<file path="config.mk">
export PLATFORM = asap7
export DESIGN_NAME = xmpl_cic_interp
export DESIGN_NICKNAME = d
export VERILOG_FILES = /design/src/rtl/xmpl_cic_interp.sv
export SDC_FILE = /design/constraint.sdc
export NUM_CORES = 1
export LEC_CHECK = 0
export BUFFER_PORTS_ARGS = -buffer_cell BUFx2_ASAP7_75t_R
export CAP_MARGIN = 20
export CORE_UTILIZATION = 45
export CORNER = WC
export DETAILED_ROUTE_END_ITERATION = 8
export PLACE_DENSITY = 0.69
export SYNTH_ARGS = -nofsm -noshare
export SYNTH_HDL_FRONTEND = slang
export SYNTH_SLANG_ARGS = --single-unit
export TNS_END_PERCENT = 30
</file>
<file path="constraint.sdc">
# times in ps, capacitances in fF
create_clock -name clk_i -period 1970 [get_ports clk_i]
set_clock_uncertainty 20 [all_clocks]
set_input_delay 295.5 -clock clk_i [delete_from_list [all_inputs] [get_ports clk_i]]
set_output_delay 295.5 -clock clk_i [all_outputs]
set_load 5 [all_outputs]
</file>
<file path="src/rtl/xmpl_cic_interp.sv">
// xmpl_cic_interp: N-stage CIC interpolator by R with differential delay 1.
// Combs run at the input rate, a zero-stuffer raises the rate by R and
// N integrators run at the output rate. All arithmetic is OUT_W-bit
// two's complement with natural wrap-around.
module xmpl_cic_interp #(
  parameter int IN_W  = 12,
  parameter int N     = 3,
  parameter int R     = 8,
  parameter int OUT_W = IN_W + (N - 1) * $clog2(R)
) (
  input  logic                    clk_i,
  input  logic                    reset_n_i,
  input  logic                    xmpl_cic_int_valid_i,
  input  logic signed [IN_W-1:0]  xmpl_cic_int_data_i,
  output logic                    xmpl_cic_int_ready_o,
  output logic                    xmpl_cic_int_valid_o,
  output logic signed [OUT_W-1:0] xmpl_cic_int_data_o,
  input  logic                    xmpl_cic_int_ready_i,
  output logic [$clog2(R)-1:0]    xmpl_cic_int_phase_o
);

  localparam int PH_W = $clog2(R);

  // Sign-extend an input sample to the internal accumulator width.
  function automatic logic signed [OUT_W-1:0] sext_in(input logic signed [IN_W-1:0] x);
    return OUT_W'(x);
  endfunction

  logic [PH_W-1:0]         phase_p1;
  logic                    vld_p1;
  logic                    out_free;
  logic                    adv;
  logic                    accept;
  logic signed [OUT_W-1:0] comb_dly_p0 [N];
  logic signed [OUT_W-1:0] comb_tap_p0 [N];
  logic signed [OUT_W-1:0] comb_out_p0;
  logic signed [OUT_W-1:0] stuff_p0;
  logic signed [OUT_W-1:0] integ_p1 [N];

  // Output slot is free when nothing is pending or downstream takes it now.
  // Phase 0 only advances with a fresh input; other phases insert zeros.
  assign out_free = !vld_p1 || xmpl_cic_int_ready_i;
  assign adv      = out_free && ((phase_p1 != '0) || xmpl_cic_int_valid_i);

  assign xmpl_cic_int_ready_o = reset_n_i && (phase_p1 == '0) && out_free;
  assign accept               = xmpl_cic_int_valid_i && xmpl_cic_int_ready_o;

  // ---- stage p0: comb chain at input rate (combinational) ----
  // Comb chain: each stage subtracts its own previous accepted input.
  always_comb begin
    logic signed [OUT_W-1:0] acc;
    comb_tap_p0 = '{default: '0};
    acc = sext_in(xmpl_cic_int_data_i);
    for (int k = 0; k < N; k++) begin
      comb_tap_p0[k] = acc;
      acc = acc - comb_dly_p0[k];
    end
    comb_out_p0 = acc;
  end

  // Zero-stuffer: comb result enters only on phase 0.
  assign stuff_p0 = (phase_p1 == '0) ? comb_out_p0 : '0;

  // Comb delay registers capture each stage input on an accepted sample.
  always_ff @(posedge clk_i) begin
    if (!reset_n_i) begin
      for (int k = 0; k < N; k++) comb_dly_p0[k] <= '0;
    end else if (accept) begin
      for (int k = 0; k < N; k++) comb_dly_p0[k] <= comb_tap_p0[k];
    end
  end

  // ---- stage p1: integrators at output rate ----
  // Integrator chain: each stage accumulates the previous stage's register.
  always_ff @(posedge clk_i) begin
    if (!reset_n_i) begin
      for (int k = 0; k < N; k++) integ_p1[k] <= '0;
    end else if (adv) begin
      integ_p1[0] <= integ_p1[0] + stuff_p0;
      for (int k = 1; k < N; k++) integ_p1[k] <= integ_p1[k] + integ_p1[k-1];
    end
  end

  // Zero-stuff phase counter, wraps naturally because R is a power of two.
  always_ff @(posedge clk_i) begin
    if (!reset_n_i) begin
      phase_p1 <= '0;
    end else if (adv) begin
      phase_p1 <= phase_p1 + PH_W'(1);
    end
  end

  // Output valid: set by a new sample, dropped once consumed with nothing new.
  always_ff @(posedge clk_i) begin
    if (!reset_n_i) begin
      vld_p1 <= 1'b0;
    end else if (adv) begin
      vld_p1 <= 1'b1;
    end else if (xmpl_cic_int_ready_i) begin
      vld_p1 <= 1'b0;
    end
  end

  assign xmpl_cic_int_valid_o = vld_p1;
  assign xmpl_cic_int_data_o  = integ_p1[N-1];
  assign xmpl_cic_int_phase_o = phase_p1;

endmodule

</file>
# == After elaboration in Yosys (flattened, before gate mapping) ==
# Memory sizes are Yosys's and may differ from the RTL's.
# Cells that the tools add are included.
# word_totals
reg_bits,4
ram_bits,108
out_inout_bits,23
word_cells,43
memories,2
# mem_list
name,words,width,rd,rd_clocked_by_memory_dff,write_ports,line_no,text
comb_dly_p0,3,18,3,0,3,34,logic signed [OUT_W-1:0] comb_dly_p0 [N];
integ_p1,3,18,3,0,3,38,logic signed [OUT_W-1:0] integ_p1 [N];
# classes
addsub,7
muxes,16
bitwise,6
reduce_logical,10
# op_table
cell,count
2-to-1 mux 18 bit,7
adder 18 bit,3
subtractor 18 bit,2
subtractor 12 x 18 -> 18 bit,1
2-to-1 mux 1 bit,9
OR 1 bit,6
logical AND 1 bit,4
adder 3 x 1 -> 3 bit (second input constant),1
zero test 3 bit,1
nonzero test 3 bit,1
logical OR 1 bit,2
nonzero test 2 bit,1
zero test 1 bit,1

# == Depth between registers and ports, before layout ==
# Gate-level depths: netlist (run 1).
# logic_depth
depth_word,8
depth_mapped,31
depth_no_buf,30

# == Worst setup path after synthesis (run 1) ==
# No wires, ideal clock.
# synth_path
path_kind,input to register
start,input xmpl_cic_int_data_i[1]
end,memory integ_p1[0][15] in the netlist's numbering
setup_time_ps,28.3
arrival_ps,1735.0
t_required_ps,1921.7
path_slack_ps,186.7
stages,30
cell_sequence,BUFx2 INVx1 FAx1 INVx1 FAx1 INVx1 FAx1 INVx1 FAx1 AO21x1 AO211x2 AO33x2 NAND3x1 AO21x1 AO221x1 AO211x2 NAND2x1 MAJx2 INVx1 FAx1 XOR2x2 OA21x2 AND5x1 OR2x2 NOR3x1 MAJx2 OA31x2 XOR2x2 AND3x1 OA21x2
# synth_lines
item,line_no,text
start: declaration,14,"input logic signed [IN_W-1:0] xmpl_cic_int_data_i,"
end: declaration,38,

==> flow_summary.yaml, run 1 <==
worst_setup_path:
  cp.arrival_ps: 1801
  path_delay_family: "compound AO/OA/AOI/OAI gates"
  worst_r2r_path_depth: 27
  endpoint_kind: "register"
  crit_type: "primary input to register"
  cp.required_ps: 2050
  rrSetupSlack_ps: 333
  path_max_fanout: 8
  max_stage_delay_ps: 123
  r2r-start: "comb_dly_p0[0][1]"
  rr_endpoint: "integ_p1[0][17]"
  cpMaxStageDelayCell: "FAx1"
  critPathBufInv: 3
  start_kind: "primary input"
hold_path:
  hold_depth: 1
  hold_path_class: "register to register"
  min_from: "integ_p1[0][1]"
  whs_endpoint: "integ_p1[0][1]"
yosys:
  synth.area.top_cells: "DFFHQNx1, XNOR2x2, MAJx2"
  avgSynthCellArea_um2: 0.122
  yosysTopAreaCellShare_pct: 21.4
  ys_types: 41
  synth_largest_area_cell: "DFFHQNx1"
  ys_seq_area_share_pct: 21.4
  synth_nets: 1153
  synth-compound-area-share_pct: 27.7
  synth-xor-area-share_pct: 10.7
  yosys.area_share.simple_pct: 21.3
  synth_cells: 1112
  async_flop_share_pct: 0
  syn_area_um2: 136
  ys_seq_elements: 100
  synth_comb_area_leader: "compound AO/OA/AOI/OAI gates"
  ys_warn_count: 1
  yosys_most_used_dff: "DFFHQNx1"
  yosys.area_share.adder_pct: 10.8
final_layout:
  antenna_cells: 0
  drive_gt1_share_pct: 36.1
  fill_cells: 1528
  syn2layout_area_growth_pct: 2.85
  layout.nets: 1134
  fin_cells: 1226
global_routing:
  track_usage_pct: 7.35
  grt_pass1_wl_mm: 3.80
  grt_max_degree: 65
  overflow: 0
  grt_pass1_vias: 8471
clocking:
  clockBufferDepth: 2
  ctsResizeCount: 0
  clkSinkCount: 100
  cts-htree-levels: 3
  numCtsBuffers: 9
  post_cts.repair.setup_buffers: 0
  tritoncts: "built"
  path_clk_slew_ps: 53
  clkLatencyLatePin_ps: 105
  cts-hold-fix-buffers: 0
  clockRootBuffer: "BUFx4"
detailed_routing:
  drc: 0
  routed_wl_mm: 2.25
  drt_iter0_drc: 235
  via_per_inst: 7.51
  dr_total_vias: 9207
  wire_per_inst_um: 1.84
  drtPass1Iterations: 4
  final_antenna_net_count: 0
sta:
  finalSetupViolations: 0
  worst_slack_ps: 249
  rsz0062_at_grt: "no"
  fmax_mhz: 581
  min_period_over_period_pct: 87.4
  fin_crit_ps: 1721
  relSlewSlack_pct: 21.9
  final.setup.tns_ps: 0
  drv_slew: 0
  worst_pin_slew_ps: 250
  final_hold_viol_count: 0
placed_design:
  post-place-ws_ps: 136
  gp_congestion: 0.540
  dp_hpwl_mm: 1.71
  dp.cells: 1210
  port_buffers: 38
outcome:
  outcome: "completed"
power_and_ir_drop:
  powerDensity_nw_per_um2: 2230
  p_leak_uw: 1.66
  power.total_uw: 312
  peakVddDrop_mv: 0.772
die:
  num_io_pins: 39
  placeableCoreArea_um2: 300
  die_height_um: 19.4
  fp.dieArea_um2: 376
  die_w_um: 19.4
  row_count: 64
  start_util_pct: 45.4
run:
  drv_cap: 0
worst max path at each step:
| stage | start | end | slack (ps) | cells after the start |
|---|---|---|---|---|
| after detailed placement | xmpl_cic_int_data_i[1] | integ_p1[0][17] | 136 | 28 |
| after global routing | xmpl_cic_int_data_i[1] | integ_p1[0][17] | 201 | 29 |
| final | xmpl_cic_int_data_i[1] | integ_p1[0][17] | 249 | 28 |
| after CTS | xmpl_cic_int_data_i[1] | integ_p1[0][17] | 249 | 28 |
| after floorplan | xmpl_cic_int_data_i[1] | integ_p1[0][15] | 187 | 30 |
| after global placement | xmpl_cic_int_data_i[1] | integ_p1[0][17] | 160 | 28 |
power breakdown:
part           switching [uW]  internal (uW)
clock                    18.7           12.8
combinational            98.6           99.5
sequential               15.3           65.8
layer usage:
layer	wire [um]	global-route usage [%]
M7	0	0
M6	0	0
M5	30	1.40
M4	113	1.61
M3	1140	15.2
M2	968	17.2
worst register-to-register path: stages, from the launching register on:
cell	delay, ps
DFFHQNx1	122
INVx1	46
FAx1	100
XNOR2x2	70
XNOR2x2	62
FAx1	51
INVx1	57
OR5x1	70
AND5x1	42
AO221x1	57
AND2x2	41
AO21x1	51
OAI21x1	36
AO21x1	60
MAJx2	49
MAJx2	37
FAx1	123
XNOR2x2	85
AND2x2	36
OA21x2	36
AO21x1	47
OR3x1	60
AND3x1	29
OR3x1	67
OR3x1	53
OA22x2	42
AO32x1	47
AO221x1	43
cell usage after synthesis (5+ instances only):
library cell	n
INVx1	120
AND3x1	102
DFFHQNx1	100
AO21x1	93
MAJx2	73
BUFx2	71
XNOR2x2	63
AND2x2	52
OA21x2	52
AOI21x1	46
NAND2x1	40
NOR2x1	32
OR3x1	29
XOR2x2	28
FAx1	25
OA211x2	17
OR2x2	17
OAI21x1	15
AO221x1	14
OAI22x1	14
OR4x1	14
AND4x1	12
AO211x2	10
AOI211x1	8
AOI22x1	8
OA31x2	8
NOR3x1	7
AO22x1	5
AO31x2	5
cell families after synthesis:
family | count (synthesis)
XOR/XNOR | 91
buffers and inverters | 196
AND/OR/NAND/NOR | 316
flip-flops | 100
adder cells (fa/ha/maj) | 98
AO/OA/AOI/OAI | 311
sequential cells by signal (all words and copies together), names as in the netlist:
signal                flops
comb_dly_p0              42
integ_p1                 54
xmpl_cic_int_phase_o      3
xmpl_cic_int_valid_o      1
area by class of cell:
type | count | area, um2 | share of cell area, %
inverters | 120 | 5.25 | 3.75
clock inverters | 5 | 0.977 | 0.698
multi-input cells | 816 | 96.0 | 68.5
repair buffers | 46 | 3.46 | 2.47
clock buffers | 11 | 1.47 | 1.05
flip-flops and latches | 100 | 29.2 | 20.8
well taps | 128 | 3.73 | 2.67
cell usage in the layout, fill, tap and decap left out, types with 14 or more instances in the layout:
master / Yosys / routed
XNOR2x2: 63 / 63
NAND2x1: 40 / 40
XOR2x2: 28 / 28
BUFx2: 71 / 43
AO21x1: 93 / 93
FAx1: 25 / 25
OA21x2: 52 / 52
AOI21x1: 46 / 46
AND3x1: 102 / 102
OR3x1: 29 / 29
NOR2x1: 32 / 32
OR4x1: 14 / 14
AND2x2: 52 / 52
OA211x2: 17 / 17
OAI21x1: 15 / 15
OAI22x1: 14 / 14
INVx1: 120 / 120
MAJx2: 73 / 73
DFFHQNx1: 100 / 100
AO221x1: 14 / 14
OR2x2: 17 / 17
through the flow:
stage          hold WS (ps)  utilization (%)  instance area, um2
5_1_grt                61.2             46.7                 140
6_report               57.4             46.7                 140
3_5_place_dp           58.3             45.9                 138
4_1_cts                58.2             46.7                 140
3_3_place_gp           57.8             45.9                 138
2_1_floorplan          55.8                -                 136
(Power assumes the default switching activity.)
==> inputs of run 2 (changes only) <==
==> constraint.sdc (replaced) <==
# times in ps, capacitances in fF
create_clock -name clk_i -period 2160 [get_ports clk_i]
set_clock_uncertainty 20 [all_clocks]
set_input_delay 324 -clock clk_i [delete_from_list [all_inputs] [get_ports clk_i]]
set_output_delay 324 -clock clk_i [all_outputs]
set_load 5 [all_outputs]
==> flow_summary.yaml, run 2 (same netlist as run 1, synthesis figures left out) <==
outcome:
  outcome: "completed"
final_layout:
  final_common_cell: "INVx1"
  drive_gt1_share_pct: 36.0
  layout.nets: 1133
  fin_cells: 1225
  antenna_cells: 0
  fill_cells: 1503
  post-route-util_pct: 46.6
  final_cell_area_um2: 140
  regMostFlops: "integ_p1"
  syn2layout_area_growth_pct: 2.53
  largest_reg_flops: 54
  multiInputGateArea_um2: 96.0
  final_cell_mix: "INVx1, AND3x1, DFFHQNx1, AO21x1, MAJx2"
  seqCellArea_um2: 29.2
clocking:
  clockBufferDepth: 2
  ctsResizeCount: 0
  cts-htree-levels: 3
  path_clk_slew_ps: 53
  cts-hold-fix-buffers: 0
  clkLatencyLatePin_ps: 105
  tritoncts: "built"
  numCtsBuffers: 9
  clockRootBuffer: "BUFx4"
  post_cts.repair.setup_buffers: 0
  clkSinkCount: 100
power_and_ir_drop:
  combPwrFrac_pct: 64.5
  pwr-share-clk_pct: 9.0
  switching_share_pct: 42.9
  switching_power_uw: 121
  p_int_uw: 159
  pwr-share-seq_pct: 26.4
  powerDensity_nw_per_um2: 2020
  power.total_uw: 281
  peakVddDrop_mv: 0.549
  p_leak_uw: 1.64
placed_design:
  dp.cells: 1209
  place_area_um2: 137
  gp_congestion: 0.556
  port_buffers: 38
  dp_hpwl_mm: 1.73
worst_setup_path:
  cp.arrival_ps: 1883
  path_max_fanout: 8
  startpoint: "xmpl_cic_int_data_i[1]"
  crit_type: "primary input to register"
  start_kind: "primary input"
  r2r-start: "comb_dly_p0[0][1]"
  endpoint_kind: "register"
  cp.required_ps: 2219
  cpMaxStageDelayCell: "FAx1"
  max_stage_delay_ps: 166
detailed_routing:
  drtPass1Iterations: 5
  dr_total_vias: 9248
  wire_per_inst_um: 1.85
  drc: 0
  via_per_inst: 7.55
  final_antenna_net_count: 0
  drt_iter0_drc: 318
  routed_wl_mm: 2.27
die:
  num_io_pins: 39
  die_height_um: 19.4
  placeableCoreArea_um2: 300
  die_w_um: 19.4
  start_util_pct: 45.4
  fp.dieArea_um2: 376
  row_count: 64
sta:
  fmax_mhz: 548
  final.setup.tns_ps: 0
  rsz0062_at_grt: "no"
  worst_pin_slew_ps: 262
  relSlewSlack_pct: 18.2
  final_hold_viol_count: 0
  min_period_over_period_pct: 84.4
  drv_slew: 0
  finalSetupViolations: 0
  fin_crit_ps: 1824
global_routing:
  grt_max_degree: 52
  track_usage_pct: 7.34
  grt_pass1_wl_mm: 3.79
  grt_pass1_vias: 8450
  overflow: 0
run:
  drv_cap: 0
hold_path:
  min_from: "integ_p1[0][1]"
  hold_path_class: "register to register"
## run 2: cell count changes in the layout (fill, tap and decap cells not counted)
| cell | previous run | this run |
|---|---|---|
| INVx6 | 2 | 0 |
| BUFx3 | 2 | 3 |
| INVx3 | 1 | 0 |
| BUFx24 | 1 | 0 |
| BUFx6f | 1 | 0 |
| BUFx2 | 43 | 42 |
| CKINVDCx6p67 | 1 | 2 |
| INVx5 | 0 | 4 |
| CKINVDCx8 | 1 | 0 |
## run 2: area by class of cell
type,count,share of cell area (%)
Clock buffer,10,0.742
Clock inverter,6,0.794
Inverter,120,3.76
Multi-Input combinational cell,816,68.8
Sequential cell,100,20.9
Tap cell,128,2.67
Timing Repair Buffer,45,2.38
## run 2: power by group through the flow
stage / Sequential, uW / Combinational (uW) / Clock [uW]
2_1_floorplan: 71.3 / 175 / 0
3_3_place_gp: 76.3 / 180 / 0
3_5_place_dp: 76.6 / 182 / 0
4_1_cts: 74.5 / 182 / 25.8
5_1_grt: 75.6 / 191 / 27.1
6_report: 74.4 / 182 / 25.4
## run 2: critical path, delay by kind of cell
| kind | cells | cell delay, ps |
|---|---|---|
| xor+xnor | 2 | 153 |
| simple gates | 6 | 208 |
| buf+inv | 6 | 212 |
| fa+ha+maj | 7 | 551 |
| compound gates | 9 | 430 |
## run 2: layer usage
metal  routed length [um]  part of all wire, %  global-route usage, %
M7                      0                    0                      0
M6                      0                    0                      0
M5                     32                  1.4                   1.44
M4                    127                  5.6                   1.55
M3                   1140                   50                   15.1
M2                    964                   43                   17.4
## run 2: per-stage QoR
step / setup WS [ps] / hold slack (ps)
floorplan: 348 / 55.8
global placement: 265 / 57.6
detailed placement: 228 / 58.4
CTS: 343 / 58.7
global route: 286 / 61.9
finish: 336 / 58.0
## run 2: worst paths after layout
check / cells after the start / slack [ps] / endpoint
worst max-delay path: 30 / 336 / integ_p1[0][15]
worst min-delay path: 1 / 58 / integ_p1[0][1]
worst max register to register: 29 / 448 / integ_p1[0][15]
worst min register to register: 1 / 58 / integ_p1[0][1]
